===== config.mk =====
export PLATFORM = ihp-sg13g2
export DESIGN_NAME = stopwatch_ctrl
export DESIGN_NICKNAME = d
export VERILOG_FILES = /design/src/rtl/stopwatch_pkg.sv /design/src/rtl/btn_sync_edge.sv /design/src/rtl/stopwatch_ctrl.sv
export SDC_FILE = /design/constraint.sdc
export NUM_CORES = 1
export LEC_CHECK = 0
export BUFFER_PORTS_ARGS = -buffer_cell sg13g2_buf_2
export CORE_MARGIN = 24
export CORE_UTILIZATION = 45
export DETAILED_ROUTE_END_ITERATION = 10
export PLACE_DENSITY = 0.66
export SLEW_MARGIN = 40
export SYNTH_ARGS = -nofsm -noshare
export SYNTH_HDL_FRONTEND = slang
export SYNTH_HIERARCHICAL = 1
export SYNTH_SLANG_ARGS = --single-unit

===== constraint.sdc =====
create_clock -name clk_i -period 1.8 [get_ports clk_i]
set_input_delay 0.36 -clock clk_i [delete_from_list [all_inputs] [get_ports clk_i]]
set_output_delay 0.36 -clock clk_i [all_outputs]
set_load 0.05 [all_outputs]

===== src/rtl/stopwatch_pkg.sv =====
// Shared types and constants for the stopwatch controller.
//   state_t   : controller states (idle, running, paused)
//   SEG7_LUT  : abcdefg segment codes (a = bit 6, active-high) for digits 0-9
//   DIGIT_SEL : active-low digit enables for scan slots 0 (ones) .. 3 (thousands)
//   bcd_inc   : single BCD digit increment returning {carry, next digit}
package stopwatch_pkg;

  typedef enum logic [1:0] {
    StIdle  = 2'd0,
    StRun   = 2'd1,
    StPause = 2'd2
  } state_t;

  // Element 0 is the rightmost entry of each concatenation.
  localparam logic [9:0][6:0] SEG7_LUT = {
    7'h7B, 7'h7F, 7'h70, 7'h5F, 7'h5B, 7'h33, 7'h79, 7'h6D, 7'h30, 7'h7E
  };

  localparam logic [3:0][3:0] DIGIT_SEL = {4'b1110, 4'b1101, 4'b1011, 4'b0111};

  function automatic logic [4:0] bcd_inc(input logic [3:0] digit);
    logic [4:0] res;
    if (digit >= 4'd9) begin
      res = {1'b1, 4'd0};
    end else begin
      res = {1'b0, digit + 4'd1};
    end
    return res;
  endfunction

endpackage


===== src/rtl/btn_sync_edge.sv =====
// Button conditioner: 2-flop synchronizer followed by a rising-edge detector.
//   clk_i   : system clock
//   rst_i   : asynchronous active-high reset
//   btn_i   : raw button level, asynchronous to clk_i
//   pulse_o : single-cycle pulse per press, valid 2 cycles after the first
//             clock edge that samples btn_i high
module btn_sync_edge (
  input  logic clk_i,
  input  logic rst_i,
  input  logic btn_i,
  output logic pulse_o
);

  logic r_meta;
  logic r_sync;
  logic r_prev;

  always_ff @(posedge clk_i or posedge rst_i) begin
    if (rst_i) begin
      r_meta <= 1'b0;
      r_sync <= 1'b0;
      r_prev <= 1'b0;
    end else begin
      r_meta <= btn_i;
      r_sync <= r_meta;
      r_prev <= r_sync;
    end
  end

  assign pulse_o = r_sync & ~r_prev;

endmodule


===== src/rtl/stopwatch_ctrl.sv =====
// Stopwatch controller: start/stop/clear FSM, 1-second prescaler, 4-digit BCD
// counter and time-multiplexed seven-segment scan.
//   clk_i         : system clock
//   rst_i         : asynchronous active-high reset
//   start_stop_i  : raw start/stop button level
//   clear_i       : raw clear button level
//   running_o     : high while in RUN (registered)
//   bcd_o         : count, [15:12] thousands .. [3:0] ones
//   wrap_o        : one-cycle pulse with bcd_o on the 9999 -> 0000 rollover
//   led_segment_o : segments abcdefg, active-low
//   digit_o       : digit enables, active-low
module stopwatch_ctrl
  import stopwatch_pkg::*;
#(
  parameter int unsigned TICK_DIV = 50000000,
  parameter int unsigned SCAN_DIV = 8192
) (
  input  logic        clk_i,
  input  logic        rst_i,
  input  logic        start_stop_i,
  input  logic        clear_i,
  output logic        running_o,
  output logic [15:0] bcd_o,
  output logic        wrap_o,
  output logic [6:0]  led_segment_o,
  output logic [3:0]  digit_o
);

  localparam int unsigned PW = $clog2(TICK_DIV);
  // Keep at least one bit so SCAN_DIV = 1 still elaborates.
  localparam int unsigned SW = (SCAN_DIV > 1) ? $clog2(SCAN_DIV) : 1;

  logic w_ss_evt;
  logic w_clr_evt;

  btn_sync_edge u_ss_sync (
    .clk_i   (clk_i),
    .rst_i   (rst_i),
    .btn_i   (start_stop_i),
    .pulse_o (w_ss_evt)
  );

  btn_sync_edge u_clr_sync (
    .clk_i   (clk_i),
    .rst_i   (rst_i),
    .btn_i   (clear_i),
    .pulse_o (w_clr_evt)
  );

  state_t        r_state;
  state_t        w_state_d;
  logic          w_clr_cnt;
  logic          r_running;
  logic [PW-1:0] r_presc;
  logic [PW-1:0] w_presc_d;
  logic          w_tick;
  logic [15:0]   r_bcd;
  logic [15:0]   w_bcd_inc;
  logic [4:0]    w_inc [4];
  logic          w_all_carry;
  logic          r_wrap;

  // Clear only acts from PAUSE; in RUN start/stop takes precedence and the
  // clear is dropped, in PAUSE the clear takes precedence.
  always_comb begin
    w_state_d = r_state;
    w_clr_cnt = 1'b0;
    unique case (r_state)
      StIdle: begin
        if (w_ss_evt) w_state_d = StRun;
      end
      StRun: begin
        if (w_ss_evt) w_state_d = StPause;
      end
      StPause: begin
        if (w_clr_evt) begin
          w_state_d = StIdle;
          w_clr_cnt = 1'b1;
        end else if (w_ss_evt) begin
          w_state_d = StRun;
        end
      end
      default: w_state_d = StIdle;
    endcase
  end

  assign w_tick = (r_state == StRun) && (r_presc == PW'(TICK_DIV - 1));

  // Prescaler holds in PAUSE so a resumed run keeps its partial second; it is
  // forced to zero in IDLE so every fresh start gets a full first second.
  always_comb begin
    w_presc_d = r_presc;
    if (r_state == StRun) begin
      w_presc_d = w_tick ? '0 : r_presc + 1'b1;
    end else if ((r_state == StIdle) || w_clr_cnt) begin
      w_presc_d = '0;
    end
  end

  // Ripple BCD increment: a digit advances only when every lower digit wraps.
  always_comb begin
    w_bcd_inc   = r_bcd;
    w_all_carry = 1'b1;
    for (int i = 0; i < 4; i++) begin
      w_inc[i] = bcd_inc(r_bcd[4*i +: 4]);
      if (w_all_carry) w_bcd_inc[4*i +: 4] = w_inc[i][3:0];
      w_all_carry = w_all_carry & w_inc[i][4];
    end
  end

  always_ff @(posedge clk_i or posedge rst_i) begin
    if (rst_i) begin
      r_state   <= StIdle;
      r_running <= 1'b0;
      r_presc   <= '0;
      r_bcd     <= '0;
      r_wrap    <= 1'b0;
    end else begin
      r_state   <= w_state_d;
      r_running <= (w_state_d == StRun);
      r_presc   <= w_presc_d;
      r_wrap    <= w_tick & w_all_carry;
      if (w_clr_cnt) begin
        r_bcd <= '0;
      end else if (w_tick) begin
        r_bcd <= w_bcd_inc;
      end
    end
  end

  // Scan: sub-slot counter plus slot index together form a counter modulo
  // 4*SCAN_DIV whose quotient by SCAN_DIV is the slot.
  logic [SW-1:0] r_scan_cnt;
  logic [1:0]    r_slot;
  logic [3:0]    w_cur_digit;
  logic [3:0]    r_digit;
  logic [6:0]    r_seg;

  always_ff @(posedge clk_i or posedge rst_i) begin
    if (rst_i) begin
      r_scan_cnt <= '0;
      r_slot     <= 2'd0;
    end else if (r_scan_cnt == SW'(SCAN_DIV - 1)) begin
      r_scan_cnt <= '0;
      r_slot     <= r_slot + 2'd1;
    end else begin
      r_scan_cnt <= r_scan_cnt + 1'b1;
    end
  end

  always_comb begin
    w_cur_digit = r_bcd[3:0];
    unique case (r_slot)
      2'd0: w_cur_digit = r_bcd[3:0];
      2'd1: w_cur_digit = r_bcd[7:4];
      2'd2: w_cur_digit = r_bcd[11:8];
      2'd3: w_cur_digit = r_bcd[15:12];
      default: w_cur_digit = r_bcd[3:0];
    endcase
  end

  // Enables and segments share one register stage so they always switch in
  // the same cycle.
  always_ff @(posedge clk_i or posedge rst_i) begin
    if (rst_i) begin
      r_digit <= 4'b1111;
      r_seg   <= 7'h7F;
    end else begin
      r_digit <= DIGIT_SEL[r_slot];
      r_seg   <= ~SEG7_LUT[w_cur_digit];
    end
  end

  assign running_o     = r_running;
  assign bcd_o         = r_bcd;
  assign wrap_o        = r_wrap;
  assign led_segment_o = r_seg;
  assign digit_o       = r_digit;

endmodule


Word level (Yosys, flattened, before mapping) --
Memories as Yosys holds them, arrays and structs flattened. Index checks and enable logic that the tools add are counted.
Cells by class: reduce and logical (&&, ||, !) cells 12, multiplexer cells 23, eq/ne operators 8, bitwise operators 9, magnitude comparators 6, add/sub/neg operators 7
Operator list (count):
- 26-bit 2-to-1 mux | 3
- 16-bit 2-to-1 mux | 2
- 26-bit by 1-bit adder with 26-bit output (second input constant) | 1
- 26-bit == test (second input constant) | 1
- 5-bit 2-to-1 mux | 4
- 4-bit by 1-bit adder with 4-bit output (second input constant) | 4
- 4-bit >= comparator (second input constant) | 4
- 4-bit 2-to-1 mux | 4
- 4-bit one-hot mux with 4 select lines | 1
- 13-bit by 1-bit adder with 13-bit output (second input constant) | 1
- 13-bit == test (second input constant) | 1
- 13-bit 2-to-1 mux | 1
- 2-bit nonzero test | 5
- 4-bit binary-select mux with 2-bit select | 1
- 7-bit 2-to-1 mux | 1
- 7-bit NOT | 1
- 1-bit bitwise AND | 6
- 2-bit by 1-bit == test with 1-bit output (second input constant) | 3
- 2-bit == test (second input constant) | 3
- 2-bit 2-to-1 mux | 3
- 2-bit one-hot mux with 3 select lines | 1
- 2-bit AND reduction | 3
- 4-bit by 5-bit < comparator with 1-bit output (second input constant) | 1
- 2-bit logical NOT | 2
- 6 further kinds | 8
Word-level totals: word-level logic and storage cells 84, register bits 78, ROM bits 112, memories 1, bits of input ports 4, output and inout bits 29
Memories:
- (name not given) | words 16, bits a word 7, rd ports 1, clocked after memory_dff 0, write ports 0, RTL line stopwatch_ctrl.sv:170 | r_seg <= ~SEG7_LUT[w_cur_digit];

Logic depth before layout (Yosys ltp) --
depth in word-level cells 7, mapped depth 9

By module --
Netlist, hierarchy kept.
By module, submodules not included:
- stopwatch_ctrl | area each 7458.7 um^2, cells an instance 464, instances 1, seq. area each 3478.2 um^2
- btn_sync_edge | area each 165.1 um^2, cells an instance 5, instances 2, seq. area each 147.0 um^2

Worst setup path before layout --
OpenSTA, ideal clock, no wires.
kind register to register, start point register running_o (netlist name), end point register r_bcd[11] (netlist: bcd_o[11]), buffers on the path 3, setup time 0.124 ns, data arrival time 1.290 ns, stages on the path, launching flop included 9, path slack 0.386 ns, period minus slack after synthesis 1.414 ns, required time 1.676 ns, path through dfrbpq_1 -> buf_4 -> nand2b_1 -> buf_2 -> nor3_1 -> nand4_1 -> buf_4 -> or4_1 -> a21oi_2
RTL lines:
- end signal, assigned | RTL line stopwatch_ctrl.sv:126 | r_bcd <= w_bcd_inc;
- end, declared | RTL line stopwatch_ctrl.sv:57 | logic [15:0] r_bcd;

Worst setup path in the final report --
start point register r_presc[0], end point register r_presc[25]
On the way: word-level cells in the longest chain between the ends 4, elaborated cells on any way between the ends 5, classes of those cells 1 x add/sub; 1 x eq/ne; 2 x mux; 1 x reduce/logical
Ends and longest elaborated chain:
- start, declared | RTL line stopwatch_ctrl.sv:54 | logic [PW-1:0] r_presc;
- start signal, assigned | RTL line stopwatch_ctrl.sv:121 | r_presc <= w_presc_d;
- branches (longest 2 deep; another with 26-bit by 1-bit adder with 26-bit output)
- 26-bit 2-to-1 mux * | RTL line stopwatch_ctrl.sv:94 | w_presc_d = w_tick ? '0 : r_presc + 1'b1;
- 26-bit 2-to-1 mux * | RTL line stopwatch_ctrl.sv:93 | if (r_state == StRun) begin
Mark *: on every way between the ends. A chain may end at the register's enable or synchronous reset.

==> flow_summary.ini <==
[run_status]
status = complete, but fails checks
violations = max-fanout violations

[critical_path]
cpMostUsedCell = nand4_1
critical_path_class = flip-flop to flip-flop
end_kind = flip-flop
critical_path_buf_inv_count = 1
max_stage_delay_ns = 0.30
crit_family = simple AND/OR/NAND/NOR gates
path_cells = nand4_1 > buf_1 > nor4_2 > and2_1 > nand4_1 > a22oi_1
critical_path.slowest_cell = nor4_2
start_kind = flip-flop
arrival_ns = 1.81
path_max_fanout = 8
crit_required_ns = 2.00

[timing]
hold_ws_ns = 0.1154
drv_fanout = 1
rsz0062_at_grt = no
setup_tns_ns = 0
slew_violations = 0
slew_headroom_pct = 85.80
period_needed_ns = 1.611
post-route-period-util_pct = 89.52
finClkSkew_ns = 0.006455
worst_slew_pin_slew_ns = 0.3560
fmax_mhz = 620.6
setup_viol = 0
hold_violations = 0

[global_route]
globalRoutemetal2Util_pct = 14.51
grt_usage_pct = 5.798
grt_max_degree = 17
antenna_found_initial = 0
grt.overflow.total = 0
grt.metal3_usage_pct = 9.265
grt_pass1_wl_mm = 21.48
busiest_layer = Metal2
gr-usage-metal4_pct = 0.01424
first_global_vias = 3447

[power]
ir_drop_mv = 4.713
p_per_area_nw_per_um2 = 452.3
p_leak_nw = 576.7

[detailed_routing]
drt_iter0_drc = 212
wl_per_cell_um = 25.17
drt-total-wl_mm = 13.09
via_per_inst = 6.615
remaining_drc_errors = 0
dr_total_vias = 3440
dr.pass1.iters = 4
antenna_left = 0

[die]
die_height_um = 179.6
dieArea_um2 = 32240
die_w_um = 179.6
ios = 33
taps = 0
core_area_um2 = 16900
placementRows = 34
initial_core_util_pct = 46.08

[hold_path]
hold_path_class = input pin to flip-flop

[clock_tree]
cts.repair.resized = 0
postCtsSetupBuffers = 0
cts_hold_buf = 0
clk_path_buf_depth = 2
cts_num_sinks = 77
cts_made_buffers = 17
tritoncts = done
clk_latency_ns = 0.33
h-tree-depth = 4
clk_pin_slew_worst_paths_ns = 0.03
clockRootBuffer = buf_4

[yosys]
synthesis.instances = 474
syn_area_um2 = 7789
avgSynthCellArea_um2 = 16.43
yosysMostFrequentCell = dfrbpq_1
synth-seq-cells = 77
synth.net_count = 478
synth_cell_type_count = 35
yosysTopAreaCell = dfrbpq_1
synth_commonest_cells = dfrbpq_1 (77), inv_1 (43), nand3_1 (40)
ys.warnings.count = 5
yosysSeqAreaShare_pct = 48.43
synth_area_leaders = dfrbpq_1 (48%), nand3_1 (4.7%), o21ai_1 (3.6%)
yosys.area.top_type_share_pct = 48.43
synth_flop_cell = dfrbpq_1

[final_layout]
fin_cells = 520
diodes = 0
area_growth_pct = 6.056
fin_nets = 523
drive_above_1_share_pct = 11.92
final_area_um2 = 8261
fillCellCount = 980

[place]
dpl.hpwl_mm = 9.895
io_buffers = 32
dpl.cell_count = 500
gp_congestion = 0.4852
dpl-instance-area_um2 = 7853

[run]
max_cap_viol_count = 0
[cells in the final DEF, fill, tap and decap left out, types with 8 or more instances in the layout]
master / count
nand4_1: 25
nand3_1: 40
buf_1: 34
inv_1: 45
xnor2_1: 11
nor3_1: 18
a22oi_1: 8
nor2_1: 27
nand2b_1: 12
dfrbpq_1: 77
nand2_1: 35
a21oi_1: 19
buf_8: 16
nor4_1: 9
o21ai_1: 31
buf_2: 34
[cells by family (layout without fill, tap and decap cells)]
| group | count (synthesis) | after routing | synth area share (%) |
|---|---|---|---|
| AND/OR/NAND/NOR | 219 | 219 | 27.37 |
| AO/OA/AOI/OAI | 65 | 65 | 8.103 |
| buffers and inverters | 85 | 131 | 9.341 |
| XOR/XNOR | 17 | 17 | 3.168 |
| multiplexers | 11 | 11 | 3.587 |
| flip-flops | 77 | 77 | 48.43 |
[registers in the layout, indices dropped and copies added (netlist names)]
signal	count
u_ss_sync/r_meta	1
r_presc	26
u_ss_sync/r_prev	1
led_segment_o	7
u_clr_sync/r_meta	1
r_state	1
u_clr_sync/r_sync	1
r_slot	2
wrap_o	1
u_ss_sync/r_sync	1
running_o	1
bcd_o	16
digit_o	4
r_scan_cnt	13
u_clr_sync/r_prev	1
[metrics by stage]
step	setup slack (ns)	power, W	util, %
finish	0.1887	0.003737	48.87
CTS	0.1839	0.003758	48.87
floorplan	0.3859	0.002591	-
detailed placement	0.2125	0.002640	46.46
global placement	0.3022	0.002635	46.46
global route	0.02323	0.003864	48.87
[worst register-to-register path, delay by kind of cell, from the launching register on]
kind,cells,stage delay [ns]
and+or+nand+nor,4,0.91
DFF,1,0.25
buffers and inverters,1,0.21
AOI/OAI and AO/OA,1,0.10
[power breakdown]
part           internal (W)  total (W)  switching (W)
Combinational     0.0000770   0.000266       0.000189
Sequential          0.00233    0.00236      0.0000289
Clock              0.000674    0.00112       0.000441
[layer usage]
metal   wire [um]  part of all wire [%]
Metal5          0                     0
Metal2       6896                    53
Metal3       6027                    46
Metal4        165                   1.3
[worst paths after layout]
| kind | start | end | slack [ns] | depth (start not counted) |
|---|---|---|---|---|
| max in group asynchronous | rst_i | digit_o[3] | 1.02 | 4 |
| setup reg to reg | r_presc[0] | r_presc[25] | 0.19 | 6 |
| setup / recovery | r_presc[0] | r_presc[25] | 0.19 | 6 |
| hold / removal | clear_i | u_clr_sync/r_meta | 0.12 | 1 |
| hold reg to reg | u_clr_sync/r_meta | u_clr_sync/r_sync | 0.20 | 0 |
| min in group asynchronous | rst_i | u_ss_sync/r_meta | 0.29 | 2 |
[cell type report]
cell class              count  area [um2]  share of cell area, %
inverters                  43       235.9                  2.855
flip-flops and latches     77        3772                  45.66
repair buffers             68       555.2                  6.721
clock inverters             3       16.33                 0.1977
multi-input cells         312        3290                  39.82
clock buffers              17       391.9                  4.744
Note: power is estimated with default switching activity, not from simulation.
